### src/rtl/sevenseg_scan.sv
// Time-multiplexed BCD 7-segment scanner with per-frame snapshot, leading-zero blanking and DPs.
// Optional blink support is compiled in when the BLINK_EN macro is defined.
module sevenseg_scan #(
    parameter int NDIG         = 4,
    parameter int DIV          = 1000,
    parameter int BLINK_FRAMES = 64
) (
    input  logic                CLK,
    input  logic                RST,
    input  logic                EN,
    input  logic [4*NDIG-1:0]   BCD,
    input  logic [NDIG-1:0]     DP,
    input  logic                LZB,
`ifdef BLINK_EN
    input  logic [NDIG-1:0]     BLINK,
`endif
    output logic [7:0]          SEG,
    output logic [NDIG-1:0]     DIG,
    output logic                FRAME
);

    localparam int CW = (DIV > 1) ? $clog2(DIV) : 1;
    localparam int IW = (NDIG > 1) ? $clog2(NDIG) : 1;

    if (NDIG < 1 || NDIG > 8 || DIV < 1 || BLINK_FRAMES < 1) begin : g_bad_param
        $error("sevenseg_scan: parameter out of range");
    end

    logic [CW-1:0]     cnt_q, cnt_d;
    logic [IW-1:0]     idx_q, idx_d;
    logic [4*NDIG-1:0] snap_q, snap_d;
    logic              loaded_q, loaded_d;
    logic [7:0]        seg_q, seg_d;
    logic [NDIG-1:0]   dig_q, dig_d;
    logic              frame_q, frame_d;
    logic              tick, last_dig, load;
    logic [NDIG-1:0]   lead_zero;
    logic              run_zero;
    logic [3:0]        cur_bcd;
    logic [7:0]        dec_val;
    logic              blank;

    function automatic logic [7:0] dec(input logic [3:0] n);
        case (n)
            4'd0:    dec = 8'hFC;
            4'd1:    dec = 8'h60;
            4'd2:    dec = 8'hDA;
            4'd3:    dec = 8'hF2;
            4'd4:    dec = 8'h66;
            4'd5:    dec = 8'hB6;
            4'd6:    dec = 8'hBE;
            4'd7:    dec = 8'hE0;
            4'd8:    dec = 8'hFE;
            4'd9:    dec = 8'hF6;
            default: dec = 8'h00;
        endcase
    endfunction

    // Slot timer counts down the remaining cycles of the current digit slot.
    always_comb begin
        tick     = EN && (cnt_q == '0);
        last_dig = (idx_q == IW'(NDIG - 1));
        load     = EN && (!loaded_q || (tick && last_dig));
        cnt_d    = cnt_q;
        idx_d    = idx_q;
        snap_d   = snap_q;
        loaded_d = loaded_q;
        if (EN) begin
            cnt_d = tick ? CW'(DIV - 1) : cnt_q - 1'b1;
        end
        if (tick) begin
            idx_d = last_dig ? '0 : idx_q + 1'b1;
        end
        if (load) begin
            snap_d   = BCD;
            loaded_d = 1'b1;
        end
        frame_d = load;
    end

    // lead_zero[i] is set when snapshot digits NDIG-1 down to i are all zero.
    always_comb begin
        lead_zero = '0;
        run_zero  = 1'b1;
        for (int i = NDIG - 1; i >= 0; i--) begin
            run_zero     = run_zero && (snap_q[4*i +: 4] == 4'd0);
            lead_zero[i] = run_zero;
        end
    end

`ifdef BLINK_EN
    localparam int BW = (BLINK_FRAMES > 1) ? $clog2(BLINK_FRAMES) : 1;
    logic [BW-1:0] bcnt_q, bcnt_d;
    logic          phase_q, phase_d;

    always_comb begin
        bcnt_d  = bcnt_q;
        phase_d = phase_q;
        if (load) begin
            if (bcnt_q == '0) begin
                bcnt_d  = BW'(BLINK_FRAMES - 1);
                phase_d = ~phase_q;
            end else begin
                bcnt_d = bcnt_q - 1'b1;
            end
        end
    end

    always_ff @(posedge CLK) begin
        if (RST) begin
            bcnt_q  <= BW'(BLINK_FRAMES - 1);
            phase_q <= 1'b0;
        end else begin
            bcnt_q  <= bcnt_d;
            phase_q <= phase_d;
        end
    end
`endif

    always_comb begin
        cur_bcd = snap_q[4*idx_q +: 4];
        dec_val = dec(cur_bcd);
        blank   = LZB && (idx_q != '0) && lead_zero[idx_q];
        seg_d   = 8'h00;
        dig_d   = '0;
        if (EN) begin
            dig_d[idx_q] = 1'b1;
            seg_d        = {(blank ? 7'b0 : dec_val[7:1]), DP[idx_q]};
`ifdef BLINK_EN
            if (phase_q && BLINK[idx_q]) begin
                seg_d = 8'h00;
            end
`endif
        end
    end

    always_ff @(posedge CLK) begin
        if (RST) begin
            cnt_q    <= CW'(DIV - 1);
            idx_q    <= '0;
            snap_q   <= '0;
            loaded_q <= 1'b0;
            seg_q    <= 8'h00;
            dig_q    <= '0;
            frame_q  <= 1'b0;
        end else begin
            cnt_q    <= cnt_d;
            idx_q    <= idx_d;
            snap_q   <= snap_d;
            loaded_q <= loaded_d;
            seg_q    <= seg_d;
            dig_q    <= dig_d;
            frame_q  <= frame_d;
        end
    end

    assign SEG   = seg_q;
    assign DIG   = dig_q;
    assign FRAME = frame_q;

endmodule
### config.mk
export PLATFORM = ihp-sg13g2
export DESIGN_NAME = sevenseg_scan
export DESIGN_NICKNAME = d
export VERILOG_FILES = /design/src/rtl/sevenseg_scan.sv
export SDC_FILE = /design/constraint.sdc
export NUM_CORES = 1
export LEC_CHECK = 0
export ABC_AREA = 1
export BUFFER_PORTS_ARGS = -buffer_cell sg13g2_buf_2
export CORE_MARGIN = 17
export CORE_UTILIZATION = 35
export CTS_CLUSTER_DIAMETER = 120
export CTS_CLUSTER_SIZE = 8
export DETAILED_ROUTE_END_ITERATION = 6
export PLACE_DENSITY_LB_ADDON = 0.3
export SYNTH_ARGS = -nofsm -noshare
export SYNTH_HDL_FRONTEND = slang
export SYNTH_SLANG_ARGS = --single-unit
### constraint.sdc
create_clock -name CLK -period 1.6 [get_ports CLK]
set_input_delay 0.24 -clock CLK [delete_from_list [all_inputs] [get_ports CLK]]
set_output_delay 0.24 -clock CLK [all_outputs]
set_load 0.02 [all_outputs]
### ihp-sg13g2_excerpts/config.mk
# Some lines of ihp-sg13g2/config.mk
# The design's config.mk overrides what is set with ?=.
export DONT_USE_CELLS += \
sg13g2_lgcp_1 \
sg13g2_sighold \
sg13g2_slgcp_1 \
sg13g2_dfrbp_2
export IO_PLACER_V ?= Metal2
export IO_PLACER_H ?= Metal3
export CORE_MARGIN ?= 17.5
export PLACE_DENSITY ?= 0.65
export MIN_ROUTING_LAYER    ?= Metal2
export MAX_ROUTING_LAYER    ?= Metal5
### ihp-sg13g2_excerpts/tech.lef
# Some lines of ihp-sg13g2/lef/sg13g2_tech.lef
LAYER Metal1
  TYPE ROUTING ;
  DIRECTION HORIZONTAL ;
  PITCH 0.42 ;
  WIDTH 0.16 ;
END Metal1
LAYER Metal2
  TYPE ROUTING ;
  DIRECTION VERTICAL ;
  PITCH 0.48 ;
  WIDTH 0.20 ;
END Metal2
LAYER Metal3
  TYPE ROUTING ;
  DIRECTION HORIZONTAL ;
  PITCH 0.42 ;
  WIDTH 0.20 ;
END Metal3
LAYER Metal4
  TYPE ROUTING ;
  DIRECTION VERTICAL ;
  PITCH 0.48 ;
  WIDTH 0.20 ;
END Metal4
LAYER Metal5
  TYPE ROUTING ;
  DIRECTION HORIZONTAL ;
  PITCH 0.42 ;
  WIDTH 0.20 ;
END Metal5
# Some lines of ihp-sg13g2/lef/sg13g2_stdcell.lef
SITE CoreSite
  CLASS CORE ;
  SIZE 0.48 BY 3.78 ;
END CoreSite
### ihp-sg13g2_excerpts/setRC.tcl
# Some lines of ihp-sg13g2/setRC.tcl
# Resistance in kohm and capacitance in pF, per um of wire. Final timing uses extracted values instead.
set_layer_rc -layer Metal2 -resistance 2.53519E-03 -capacitance 1.69121E-04
set_layer_rc -layer Metal3 -resistance 1.54329E-03 -capacitance 1.82832E-04
set_layer_rc -layer Metal4 -resistance 6.31424E-04 -capacitance 1.66454E-04
set_layer_rc -layer Metal5 -resistance 6.84051E-04 -capacitance 8.57431E-05
set_wire_rc -signal -resistance 2.07259E-03 -capacitance 1.73072E-04
set_wire_rc -clock -resistance 2.48603E-03 -capacitance 1.44812E-04
### ihp-sg13g2_excerpts/cells.lib
/* An excerpt, not the whole library; the values are those that the flow read. Cells: for some kinds
   of gate, the type with the most instances after synthesis of the first run. Some cells of the
   worst setup path after layout of the first run are included. Some of that path's arcs have their
   delay table, in full. Everything else is left out. */
/* ihp-sg13g2/lib/sg13g2_stdcell_typ_1p20V_25C.lib */
library (sg13g2_stdcell_typ_1p20V_25C) {
  delay_model : table_lookup;
  capacitive_load_unit (1,pf);
  leakage_power_unit : "1pW";
  time_unit : "1ns";
  voltage_unit : "1V";
  input_threshold_pct_fall : 50;
  input_threshold_pct_rise : 50;
  nom_temperature : 25;
  nom_voltage : 1.2;
  output_threshold_pct_fall : 50;
  output_threshold_pct_rise : 50;
  slew_lower_threshold_pct_fall : 20;
  slew_lower_threshold_pct_rise : 20;
  slew_upper_threshold_pct_fall : 80;
  slew_upper_threshold_pct_rise : 80;
  operating_conditions (sg13g2_stdcell_typ_1p20V_25C) {
    process : 1;
    temperature : 25;
    voltage : 1.2;
  }
  lu_table_template (TIMING_DELAY_7x7ds1) {
    variable_1 : input_net_transition;
    variable_2 : total_output_net_capacitance;
  }
  cell (sg13g2_a21oi_1) {
    area : 9.072;
    cell_leakage_power : 114.477;
    pin (Y) {
      direction : "output";
      function : "!((A1*A2)+B1)";
    }
    pin (A1) {
      direction : "input";
      capacitance : 0.00301392;
      rise_capacitance : 0.00298592;
      fall_capacitance : 0.00304192;
    }
    pin (A2) {
      direction : "input";
      capacitance : 0.00304949;
      rise_capacitance : 0.00309582;
      fall_capacitance : 0.00300316;
    }
    pin (B1) {
      direction : "input";
      capacitance : 0.00287829;
      rise_capacitance : 0.0029488;
      fall_capacitance : 0.00280779;
    }
  }
  cell (sg13g2_dfrbpq_1) {
    area : 48.9888;
    cell_leakage_power : 510.516;
    pin (Q) {
      direction : "output";
      function : "IQ";
    }
    pin (CLK) {
      direction : "input";
      capacitance : 0.00276968;
      rise_capacitance : 0.00296935;
      fall_capacitance : 0.00253673;
    }
    pin (D) {
      direction : "input";
      capacitance : 0.00141962;
      rise_capacitance : 0.00140953;
      fall_capacitance : 0.00142972;
    }
    pin (RESET_B) {
      direction : "input";
      capacitance : 0.00508666;
      rise_capacitance : 0.00509659;
      fall_capacitance : 0.00507838;
    }
    ff (IQ,IQN) {
      clear : "RESET_B'";
      clocked_on : "CLK";
      next_state : "D";
    }
  }
  cell (sg13g2_inv_1) {
    area : 5.4432;
    cell_leakage_power : 63.0032;
    pin (Y) {
      direction : "output";
      function : "!(A)";
    }
    pin (A) {
      direction : "input";
      capacitance : 0.00286745;
      rise_capacitance : 0.0029192;
      fall_capacitance : 0.00281571;
    }
  }
  cell (sg13g2_nand2_1) {
    area : 7.2576;
    cell_leakage_power : 81.2456;
    pin (Y) {
      direction : "output";
      function : "!(A*B)";
    }
    pin (A) {
      direction : "input";
      capacitance : 0.00288593;
      rise_capacitance : 0.00292764;
      fall_capacitance : 0.00284422;
    }
    pin (B) {
      direction : "input";
      capacitance : 0.00297812;
      rise_capacitance : 0.00309603;
      fall_capacitance : 0.0028602;
    }
  }
  cell (sg13g2_nand4_1) {
    area : 10.8864;
    pin (Y) {
      direction : "output";
      function : "!(A*B*C*D)";
      timing () {
        related_pin : "A";
        timing_sense : negative_unate;
        timing_type : combinational;
        cell_fall (TIMING_DELAY_7x7ds1) {
          index_1 ("0.0186, 0.0966, 0.174, 0.3294, 0.6408, 1.263, 2.5074");
          index_2 ("0.001, 0.0234, 0.039, 0.0648, 0.108, 0.18, 0.3");
          values ( \
            "0.0571422, 0.23621, 0.358715, 0.560983, 0.899797, 1.46363, 2.40448", \
            "0.0832838, 0.269501, 0.392465, 0.595222, 0.934148, 1.49842, 2.43911", \
            "0.101703, 0.302745, 0.426483, 0.629321, 0.968394, 1.53301, 2.47339", \
            "0.128065, 0.362824, 0.492718, 0.69756, 1.03638, 1.60097, 2.54196", \
            "0.166688, 0.458366, 0.607765, 0.829731, 1.17673, 1.74079, 2.68016", \
            "0.222943, 0.598115, 0.783269, 1.04512, 1.43144, 2.02012, 2.9652", \
            "0.306275, 0.798252, 1.03454, 1.36326, 1.83016, 2.50546, 3.51282" \
          );
        }
      }
    }
    pin (A) {
      direction : "input";
      capacitance : 0.00287103;
      rise_capacitance : 0.00290247;
      fall_capacitance : 0.00283958;
    }
    pin (B) {
      direction : "input";
      capacitance : 0.00301034;
      rise_capacitance : 0.00310698;
      fall_capacitance : 0.00291369;
    }
    pin (C) {
      direction : "input";
      capacitance : 0.00302907;
      rise_capacitance : 0.00313842;
      fall_capacitance : 0.00291972;
    }
    pin (D) {
      direction : "input";
      capacitance : 0.00299934;
      rise_capacitance : 0.00312127;
      fall_capacitance : 0.00287742;
    }
  }
  cell (sg13g2_nor2_1) {
    area : 7.2576;
    cell_leakage_power : 82.9235;
    pin (Y) {
      direction : "output";
      function : "!(A+B)";
    }
    pin (A) {
      direction : "input";
      capacitance : 0.00304068;
      rise_capacitance : 0.00301218;
      fall_capacitance : 0.00306918;
    }
    pin (B) {
      direction : "input";
      capacitance : 0.00291906;
      rise_capacitance : 0.00299277;
      fall_capacitance : 0.00284534;
    }
  }
  cell (sg13g2_nor2b_1) {
    area : 9.072;
    pin (Y) {
      direction : "output";
      function : "!(A+!B_N)";
      timing () {
        related_pin : "A";
        timing_sense : negative_unate;
        timing_type : combinational;
        cell_rise (TIMING_DELAY_7x7ds1) {
          index_1 ("0.0186, 0.0966, 0.174, 0.3294, 0.6408, 1.263, 2.5074");
          index_2 ("0.001, 0.0234, 0.039, 0.0648, 0.108, 0.18, 0.3");
          values ( \
            "0.035322, 0.168088, 0.258256, 0.406608, 0.655046, 1.06863, 1.75833", \
            "0.0582541, 0.20336, 0.293643, 0.442558, 0.691437, 1.1055, 1.79641", \
            "0.0706163, 0.236802, 0.328509, 0.477004, 0.725775, 1.13966, 1.83025", \
            "0.0874777, 0.29499, 0.396034, 0.549591, 0.798989, 1.21307, 1.90281", \
            "0.110197, 0.382883, 0.507566, 0.682776, 0.945476, 1.363, 2.05223", \
            "0.139934, 0.503086, 0.664438, 0.88547, 1.19399, 1.64713, 2.34657", \
            "0.178388, 0.659803, 0.878622, 1.17002, 1.56731, 2.11396, 2.89765" \
          );
        }
      }
    }
    pin (A) {
      direction : "input";
      capacitance : 0.00292348;
      rise_capacitance : 0.00299738;
      fall_capacitance : 0.00284958;
    }
    pin (B_N) {
      direction : "input";
      capacitance : 0.00226593;
      rise_capacitance : 0.00229613;
      fall_capacitance : 0.00223574;
    }
  }
}
Cells and area after synthesis of the first run, for the excerpt's cell types
cells by type
  library cell                   count  area of all instances (um^2)
  nand2_1                        55     399.2
  dfrbpq_1                       42     2057.5
  nor2_1                         34     246.8
  inv_1                          30     163.3
  nor2b_1                        18     163.3
  a21oi_1                        9      81.6
  nand4_1                        1      10.9
  types not in the excerpt (18)  75     791.0
  total                          264    3913.6

Cell delays on the worst setup path of the routed design of the first run
Extracted parasitics: loads include the wires, and delays are computed at the effective capacitance, not at the whole load.

start of the path
  path kind = register to register
  clock arrival at the launching flip-flop = 0.2296 ns

arcs
  library cell  arc       transitions   input wire delay (ns)  slew at the input (ns)  output load (pF)  cell delay (ns)
  dfrbpq_1      CLK -> Q  rise -> fall  0.0000                 0.0439                  0.0172            0.2060
  inv_4         A -> Y    fall -> rise  0.0002                 0.0606                  0.0092            0.0317
  nand3b_1      B -> Y    rise -> fall  0.0001                 0.0242                  0.0180            0.1619
  nor2_2        B -> Y    fall -> rise  0.0002                 0.1696                  0.0242            0.1625
  nand4_1       A -> Y    rise -> fall  0.0005                 0.1346                  0.0107            0.1757
  buf_1         A -> X    fall -> fall  0.0001                 0.1586                  0.0214            0.1540
  buf_1         A -> X    fall -> fall  0.0002                 0.0764                  0.0306            0.1490
  nand3_1       A -> Y    fall -> rise  0.0004                 0.1005                  0.0038            0.0605
  nand2_1       A -> Y    rise -> fall  0.0000                 0.0517                  0.0063            0.0640
  nor2b_1       A -> Y    fall -> rise  0.0001                 0.0591                  0.0017            0.0517

at the end point
  arrival = 1.4483 ns
  required time = 1.7119 ns
  slack = 0.2636 ns

==> impl_metrics.env, run 1 <==
export IMPL_slew_violations=0
export IMPL_drv_cap=0
export IMPL_synth_most_common_cell="nand2_1"
export IMPL_worstPathRequired_ps=1710
export IMPL_reg2reg_from="cnt_q[0]$_SDFFE_PP1P_"
export IMPL_synth_cell_types=25
export IMPL_min_from="RST"
export IMPL_cp_cell_sequence="inv_4 -> nand3b_1 -> nor2_2 -> nand4_1 -> buf_1 -> buf_1 -> nand3_1 -> nand2_1 -> nor2b_1"
export IMPL_htreeDepth=3
export IMPL_worst_slew_pin_slew_ps=205
export IMPL_crit_path_end_kind="flop"
export IMPL_synthTopCellsByCount="55 x nand2_1, 42 x dfrbpq_1, 34 x nor2_1"
export IMPL_drtAntennaViolNets=0
export IMPL_tritoncts="built"
export IMPL_nWellTaps=0
export IMPL_avgViaCountPerCell=4.81
export IMPL_grt_pass1_vias=1877
export IMPL_postCtsSetupBuffers=0
export IMPL_drive_gt1_share_pct=16.9
export IMPL_final_nets=382
export IMPL_worstSetupPathType="reg2reg"
export IMPL_synthFlopType="dfrbpq_1"
export IMPL_die_area_um2=19500
export IMPL_num_antenna_cells=0
export IMPL_wl_per_cell_um=17.9
export IMPL_yosys_area_top_type="dfrbpq_1"
export IMPL_static_leakage_power_uw=0.391
export IMPL_grt_max_degree=9
export IMPL_ys_ff_latch=42
export IMPL_track_usage_pct=4.90
export IMPL_die_w_um=140
export IMPL_drc=0
export IMPL_dr_pass1_iters=4
export IMPL_first_iter_violations=88
export IMPL_skew_ps=7.73
export IMPL_grt_ovfl_total=0
export IMPL_multi_input_area_um2=1590
export IMPL_hold_path_class="in2reg"
export IMPL_yosysSeqAreaShare_pct=52.6
export IMPL_min_path_cells=2
export IMPL_synth_avg_cell_area_um2=14.8
export IMPL_reg2reg_slack_ps=260
export IMPL_fmax_mhz=748
export IMPL_area_growth_pct=20.4
export IMPL_setup_viol=0
export IMPL_place_hpwl_um=5270
export IMPL_regArea_um2=2060
export IMPL_cts_resized=0
export IMPL_crit_path_frequent_cell="buf_1"
export IMPL_die_height_um=140
export IMPL_wl_um=6470
export IMPL_cts_sinks=42
export IMPL_min_period_ps=1340
export IMPL_startpoint="cnt_q[0]$_SDFFE_PP1P_"
export IMPL_rr_endpoint="snap_q[4]$_SDFFE_PP0P_"
export IMPL_antenna_found_initial=0
export IMPL_ios=37
export IMPL_rsz0062_at_grt="false"
export IMPL_fin_total_pwr_uw=2120
export IMPL_critPathArrivalTime_ps=1450
export IMPL_cpPeakStageDelay_ps=210
export IMPL_grt_pass1_wl_um=10500
export IMPL_pwr_density_cell_nw_per_um2=450
export IMPL_cts_buffer_depth=2
export IMPL_cp_slowest_cell="dfrbpq_1"
export IMPL_cts_hold_fix_buffers=0
export IMPL_design_core_area_um2=10700
export IMPL_synthTopCellsByArea="dfrbpq_1 53%, nand2_1 10%, nand3_1 6.7%, nor2_1 6.3%, inv_1 4.2%"
export IMPL_ir_drop_uv=6360
export IMPL_startpoint_type="flop"
export IMPL_maxSlewHeadroom_pct=91.8
export IMPL_syn_inst=264
export IMPL_r2r_cells=9
export IMPL_cts_root_buffer="buf_4"
export IMPL_vias=1742
export IMPL_finalWorstSetupSlack_ps=264
export IMPL_syn_area_um2=3910
export IMPL_fillCellCount=687
export IMPL_dpl_worst_slack_ps=168
export IMPL_clk_latency_ps=230
export IMPL_fp_row_count=27
export IMPL_hold_violations=0
export IMPL_numCtsBuffers=9
export IMPL_yosysWarnings=1
export IMPL_place_gp_congestion=0.482
export IMPL_io_buffer_count=36
export IMPL_final_setup_tns_ps=0
export IMPL_initial_core_util_pct=36.5
export IMPL_cp_max_fo=8
export IMPL_netlist_area_leader_share_pct=52.6
export IMPL_status="complete, no violations"
export IMPL_drv_fanout=0
export IMPL_clkTransAtPathRegs_ps=40
export IMPL_hold_slack_ps=185
export IMPL_hold_path_end="loaded_q$_SDFFE_PP0P_"
export IMPL_period_share_pct=83.5
[cell type report]
class                      instances  area share [%]
clock buffer                       9            2.77
tie                               42            6.47
multi-input combinational        183            33.7
sequential                        42            43.7
clock inverter                     6           0.693
timing repair buffer              49            9.01
inverter                          31            3.70
[state kept, by name, indices dropped and copies added, names as in the netlist]
name	cells
loaded_q	1
DIG	4
idx_q	2
snap_q	16
FRAME	1
SEG	8
cnt_q	10
[metal layers]
layer   up-vias  global-route usage [%]  wire [µm]
Metal2      710                    11.6       3230
Metal5        -                       0          0
Metal4        0                       0        128
Metal3       30                    8.33       3120
Metal1     1002                       -          -
[critical path: cells and delay by family, from the launching register on]
kind / cells / cell delay [ps]
simple gates: 6 / 670
buf+inv: 3 / 330
flops: 1 / 210
[kinds of logic after synthesis]
| group | Yosys count | share of synthesized area [%] |
|---|---|---|
| xor+xnor | 2 | 0.742 |
| compound gates | 16 | 3.89 |
| buf+inv | 38 | 6.72 |
| other cells | 1 | 0.185 |
| simple gates | 165 | 35.9 |
| flops | 42 | 52.6 |
[power by group]
part           internal (µW)  switching (µW)  total, µW
Clock                    218             242        460
Sequential              1450            16.1       1470
Combinational           87.1             105        192
[placed cells by master (no fill, tap or decap), types with 4 or more instances in the layout]
cell	count
a21oi_1	9
buf_1	11
buf_2	38
buf_4	9
dfrbpq_1	42
inv_1	36
nand2_1	55
nand2b_1	9
nand2b_2	10
nand3_1	29
nor2_1	34
nor2b_1	18
o21ai_1	4
tiehi	42
[metrics by stage]
stage	cells	area [µm²]	utilization (%)
2_1_floorplan	305	4210	-
3_3_place_gp	347	4550	42.4
3_5_place_dp	347	4550	42.4
4_1_cts	362	4710	43.9
5_1_grt	362	4710	43.9
6_report	362	4710	43.9
[worst max-delay path by stage]
stage / endpoint / cells after the start
2_1_floorplan: snap_q[10]$_SDFFE_PP0P_ / 8
3_3_place_gp: snap_q[4]$_SDFFE_PP0P_ / 9
3_5_place_dp: snap_q[1]$_SDFFE_PP0P_ / 9
4_1_cts: snap_q[15]$_SDFFE_PP0P_ / 9
5_1_grt: snap_q[2]$_SDFFE_PP0P_ / 9
6_report: snap_q[4]$_SDFFE_PP0P_ / 9
Power figures use the tool's default switching activity.
==> inputs of run 2 (changes only) <==
- clock period: 1.6 -> 1.25 ns (I/O delays scaled with it)
==> impl_metrics.env, run 2 (synthesized netlist as in run 1, its figures left out) <==
export IMPL_use_metal3_pct=8.48
export IMPL_antenna_found_initial=0
export IMPL_placed_cells=354
export IMPL_drv_cap=0
export IMPL_startpoint="idx_q[1]$_SDFFE_PP0P_"
export IMPL_final_setup_tns_ps=0
export IMPL_place_hpwl_um=5080
export IMPL_endpoint="snap_q[11]$_SDFFE_PP0P_"
export IMPL_avgViaCountPerCell=4.75
export IMPL_drtAntennaViolNets=0
export IMPL_initial_core_util_pct=36.5
export IMPL_track_usage_pct=4.77
export IMPL_rsz0062_at_grt="false"
export IMPL_grt_pass1_wl_um=10200
export IMPL_status="complete, no violations"
export IMPL_gr_usage_metal2_pct=10.8
export IMPL_metal2_length_um=3070
export IMPL_fp_row_count=27
export IMPL_largest_register="snap_q"
export IMPL_layout_common_cells="53 x nand2_1, 42 x tiehi, 41 x dfrbpq_1, 39 x buf_2, 36 x inv_1"
export IMPL_worst_slew_pin_slew_ps=171
export IMPL_vias=1758
export IMPL_final_common_cell="nand2_1"
export IMPL_hold_violations=0
export IMPL_cts_hold_fix_buffers=0
export IMPL_worstPathRequired_ps=1370
export IMPL_place_area_um2=4600
export IMPL_clk_latency_ps=230
export IMPL_grt_pass1_vias=1818
export IMPL_fmax_mhz=894
export IMPL_maxSlewHeadroom_pct=93.2
export IMPL_drive_gt1_share_pct=18.1
export IMPL_dpl_worst_slack_ps=33.9
export IMPL_fin_cells=370
export IMPL_cts_sinks=42
export IMPL_dr_pass1_iters=4
export IMPL_hold_path_class="in2reg"
export IMPL_wl_metal4_um=86
export IMPL_wl_um=6260
export IMPL_min_period_ps=1120
export IMPL_startpoint_type="flop"
export IMPL_cp_max_fo=7
export IMPL_finalWorstSetupSlack_ps=132
export IMPL_worstSetupPathType="reg2reg"
export IMPL_nWellTaps=0
export IMPL_pwr_density_cell_nw_per_um2=566
export IMPL_htreeDepth=3
export IMPL_skew_ps=6.27
export IMPL_area_growth_pct=22.4
export IMPL_num_antenna_cells=0
export IMPL_die_height_um=140
export IMPL_design_core_area_um2=10700
export IMPL_place_gp_congestion=0.485
export IMPL_clkTransAtPathRegs_ps=40
export IMPL_slew_violations=0
export IMPL_rr_endpoint="snap_q[11]$_SDFFE_PP0P_"
export IMPL_metal3_length_um=3110
export IMPL_grt_max_degree=9
export IMPL_die_area_um2=19500
export IMPL_static_leakage_power_uw=0.389
export IMPL_fillCellCount=684
export IMPL_critPathArrivalTime_ps=1240
export IMPL_crit_path_end_kind="flop"
export IMPL_top_usage_layer="Metal2"
export IMPL_cts_buffer_depth=2
export IMPL_drc=0
export IMPL_fin_total_pwr_uw=2710
export IMPL_period_share_pct=89.4
export IMPL_reg2reg_slack_ps=130
export IMPL_ios=37
export IMPL_wl_per_cell_um=16.9
export IMPL_final_area_um2=4790
export IMPL_drv_fanout=0
export IMPL_setup_viol=0
export IMPL_io_buffer_count=36
export IMPL_grt_util_metal4_pct=0
export IMPL_cts_root_buffer="buf_4"
export IMPL_die_w_um=140
export IMPL_numCtsBuffers=9
export IMPL_final_nets=390
export IMPL_r2r_cells=8
export IMPL_ir_drop_uv=4830
export IMPL_tritoncts="built"
export IMPL_grt_ovfl_total=0
export IMPL_largest_reg_flops=16
export IMPL_reg2reg_from="idx_q[1]$_SDFFE_PP0P_"
export IMPL_first_iter_violations=66
run 2: layout make-up:
class                      count  area, µm²  share of cell area [%]
multi-input combinational    183       1600                    33.3
tie                           42        305                    6.36
clock buffer                   9        131                    2.73
clock inverter                 6       32.7                   0.682
timing repair buffer          57        492                    10.3
inverter                      31        174                    3.64
sequential                    42       2060                    43.0
run 2: how the worst min path moves through the flow:
stage                     startpoint  slack [ps]  cells after the start                     to
2_1_floorplan                    RST         240                      1       FRAME$_SDFF_PP0_
3_3_place_gp   loaded_q$_SDFFE_PP0P_         300                      2  loaded_q$_SDFFE_PP0P_
3_5_place_dp   loaded_q$_SDFFE_PP0P_         300                      2  loaded_q$_SDFFE_PP0P_
4_1_cts                          RST         130                      2  loaded_q$_SDFFE_PP0P_
5_1_grt                          RST         120                      2  loaded_q$_SDFFE_PP0P_
6_report                         RST         130                      2  loaded_q$_SDFFE_PP0P_
run 2: repair_timing:
| action | CTS | global route |
|---|---|---|
| setup buffers | 0 | 1 |
| setup endpoints to repair | 0 | 23 |
| gates resized for setup | 0 | 4 |
| endpoints found under the hold margin | 0 | 0 |
run 2: layer usage:
metal   share of wire, %  vias to the layer above
Metal5                 0                        -
Metal4               1.4                        0
Metal3                50                       20
Metal2                49                      721
Metal1                 -                     1017
run 2: power by group:
group	total [µW]	switching, µW	internal, µW
clock	586	307	279
combinational	246	133	113
sequential	1880	19.9	1860
total	2710	460	2250
run 2: metrics by stage:
step / utilization (%) / hold WS, ps
6_report: 44.6 / 132
5_1_grt: 44.6 / 117
4_1_cts: 44.4 / 126
3_5_place_dp: 42.9 / 300
3_3_place_gp: 42.9 / 301
2_1_floorplan: - / 240
run 2: critical path: stages (launching register included):
cell	delay, ps
dfrbpq_1	250
nand2_1	100
inv_1	60
nand4_1	110
buf_2	110
nand2_2	60
buf_1	160
nand2b_2	80
nor2b_1	80
==> inputs of run 3 (changes only) <==
==> constraint.sdc (replaced) <==
create_clock -name CLK -period 1.25 [get_ports CLK]
set_input_delay 0.125 -clock CLK [delete_from_list [all_inputs] [get_ports CLK]]
set_output_delay 0.125 -clock CLK [all_outputs]
set_load 0.02 [all_outputs]
==> impl_metrics.env, run 3 (synthesized netlist as in run 1, its figures left out) <==
export IMPL_status="complete, no violations"
export IMPL_rr_endpoint="snap_q[15]$_SDFFE_PP0P_"
export IMPL_worst_slew_pin_slew_ps=185
export IMPL_startpoint_type="flop"
export IMPL_nWellTaps=0
export IMPL_final_common_cell="nand2_1"
export IMPL_critPathArrivalTime_ps=1250
export IMPL_ir_drop_uv=7450
export IMPL_antenna_found_initial=0
export IMPL_worstSetupPathType="reg2reg"
export IMPL_cts_buffer_depth=2
export IMPL_pwr_density_cell_nw_per_um2=565
export IMPL_vias=1753
export IMPL_tritoncts="built"
export IMPL_drv_cap=0
export IMPL_cts_sinks=42
export IMPL_setup_viol=0
export IMPL_place_gp_congestion=0.485
export IMPL_wl_per_cell_um=17.6
export IMPL_period_share_pct=90.5
export IMPL_skew_ps=6.29
export IMPL_place_area_um2=4600
export IMPL_clk_latency_ps=240
export IMPL_dpl_worst_slack_ps=26.2
export IMPL_htreeDepth=3
export IMPL_final_nets=391
export IMPL_fin_total_pwr_uw=2720
export IMPL_die_w_um=140
export IMPL_first_iter_violations=77
export IMPL_placed_cells=353
export IMPL_grt_ovfl_total=0
export IMPL_drv_fanout=0
export IMPL_grt_pass1_wl_um=10400
export IMPL_num_antenna_cells=0
export IMPL_fmax_mhz=884
export IMPL_utilization_pct=44.9
export IMPL_cts_root_buffer="buf_4"
export IMPL_numCtsBuffers=9
export IMPL_reg2reg_from="cnt_q[0]$_SDFFE_PP1P_"
export IMPL_grt_pass1_vias=1797
export IMPL_die_height_um=140
export IMPL_static_leakage_power_uw=0.384
export IMPL_maxSlewHeadroom_pct=92.6
export IMPL_fin_cells=371
export IMPL_final_area_um2=4810
export IMPL_r2r_cells=9
export IMPL_dr_pass1_iters=4
export IMPL_clkTransAtPathRegs_ps=50
export IMPL_endpoint="snap_q[15]$_SDFFE_PP0P_"
export IMPL_largest_register="snap_q"
export IMPL_grt_max_degree=9
export IMPL_initial_core_util_pct=36.5
export IMPL_largest_reg_flops=16
export IMPL_die_area_um2=19500
export IMPL_hold_path_class="in2reg"
export IMPL_area_growth_pct=23.0
export IMPL_crit_path_end_kind="flop"
export IMPL_drtAntennaViolNets=0
export IMPL_min_period_ps=1130
export IMPL_cts_hold_fix_buffers=0
export IMPL_layout_common_cells="53 x nand2_1, 42 x tiehi, 40 x dfrbpq_1, 40 x buf_2, 36 x inv_1"
export IMPL_worstPathRequired_ps=1370
export IMPL_ios=37
export IMPL_finalWorstSetupSlack_ps=119
export IMPL_slew_violations=0
export IMPL_cp_max_fo=4
export IMPL_io_buffer_count=36
export IMPL_reg2reg_slack_ps=120
export IMPL_drc=0
export IMPL_drive_gt1_share_pct=18.9
export IMPL_avgViaCountPerCell=4.73
export IMPL_design_core_area_um2=10700
export IMPL_hold_violations=0
export IMPL_fp_row_count=27
export IMPL_place_hpwl_um=5320
export IMPL_track_usage_pct=4.86
export IMPL_startpoint="cnt_q[0]$_SDFFE_PP1P_"
export IMPL_wl_um=6530
[run 3: changes by cell type in the layout (fill, tap and decap cells not counted), sizes merged]
cell / previous run / this run
buf: 66 / 67
[run 3: worst max-delay path, stage by stage (launching register included)]
cell and delay [ps]:
dfrbpq_1 200, inv_4 30, nand3b_1 110, nor2_2 100
nand4_1 140, buf_1 110, nand2_2 60, buf_1 130
nand2b_1 70, nor2b_1 70
[run 3: power breakdown]
part	internal (µW)	total, µW	switching, µW
Combinational	116	253	137
Clock	279	589	310
Sequential	1860	1880	20.4
[run 3: final cells by class]
type                    instances  area (µm²)
repair buffers                 58         510
inverters                      31         174
flip-flops and latches         42        2060
multi-input cells             183        1600
tie cells                      42         305
clock inverters                 6        32.7
fillers                       694        5910
clock buffers                   9         131
[run 3: routing by layer]
layer   share of wire, %  GRT usage [%]  wire length [µm]  up-vias
Metal1                 -              -                 -     1024
Metal2                51           11.6              3350      708
Metal3                48           8.19              3110       21
Metal4               1.2              0                77        0
Metal5                 0              0                 0        -
[run 3: what timing repair did]
action | CTS | global route
setup endpoints to repair | 2 | 22
gates resized for setup | 1 | 8
pin swaps | 0 | 1
hold endpoints to repair | 0 | 0
setup buffers | 0 | 3
[run 3: worst min path at each step]
| stage | from | endpoint | slack (ps) | depth (start not counted) |
|---|---|---|---|---|
| floorplan | RST | FRAME$_SDFF_PP0_ | 180 | 1 |
| global placement | loaded_q$_SDFFE_PP0P_ | loaded_q$_SDFFE_PP0P_ | 290 | 2 |
| detailed placement | cnt_q[3]$_SDFFE_PP0P_ | cnt_q[3]$_SDFFE_PP0P_ | 310 | 2 |
| CTS | RST | loaded_q$_SDFFE_PP0P_ | 70 | 2 |
| global route | RST | FRAME$_SDFF_PP0_ | 70 | 2 |
| finish | RST | idx_q[0]$_SDFFE_PP0P_ | 80 | 2 |
[run 3: stage by stage]
| step | TNS (ps) | hold WS, ps |
|---|---|---|
| floorplan | 0 | 178 |
| global placement | 0 | 294 |
| detailed placement | 0 | 305 |
| CTS | 0 | 71.5 |
| global route | -7.17 | 74.3 |
| finish | 0 | 78.4 |
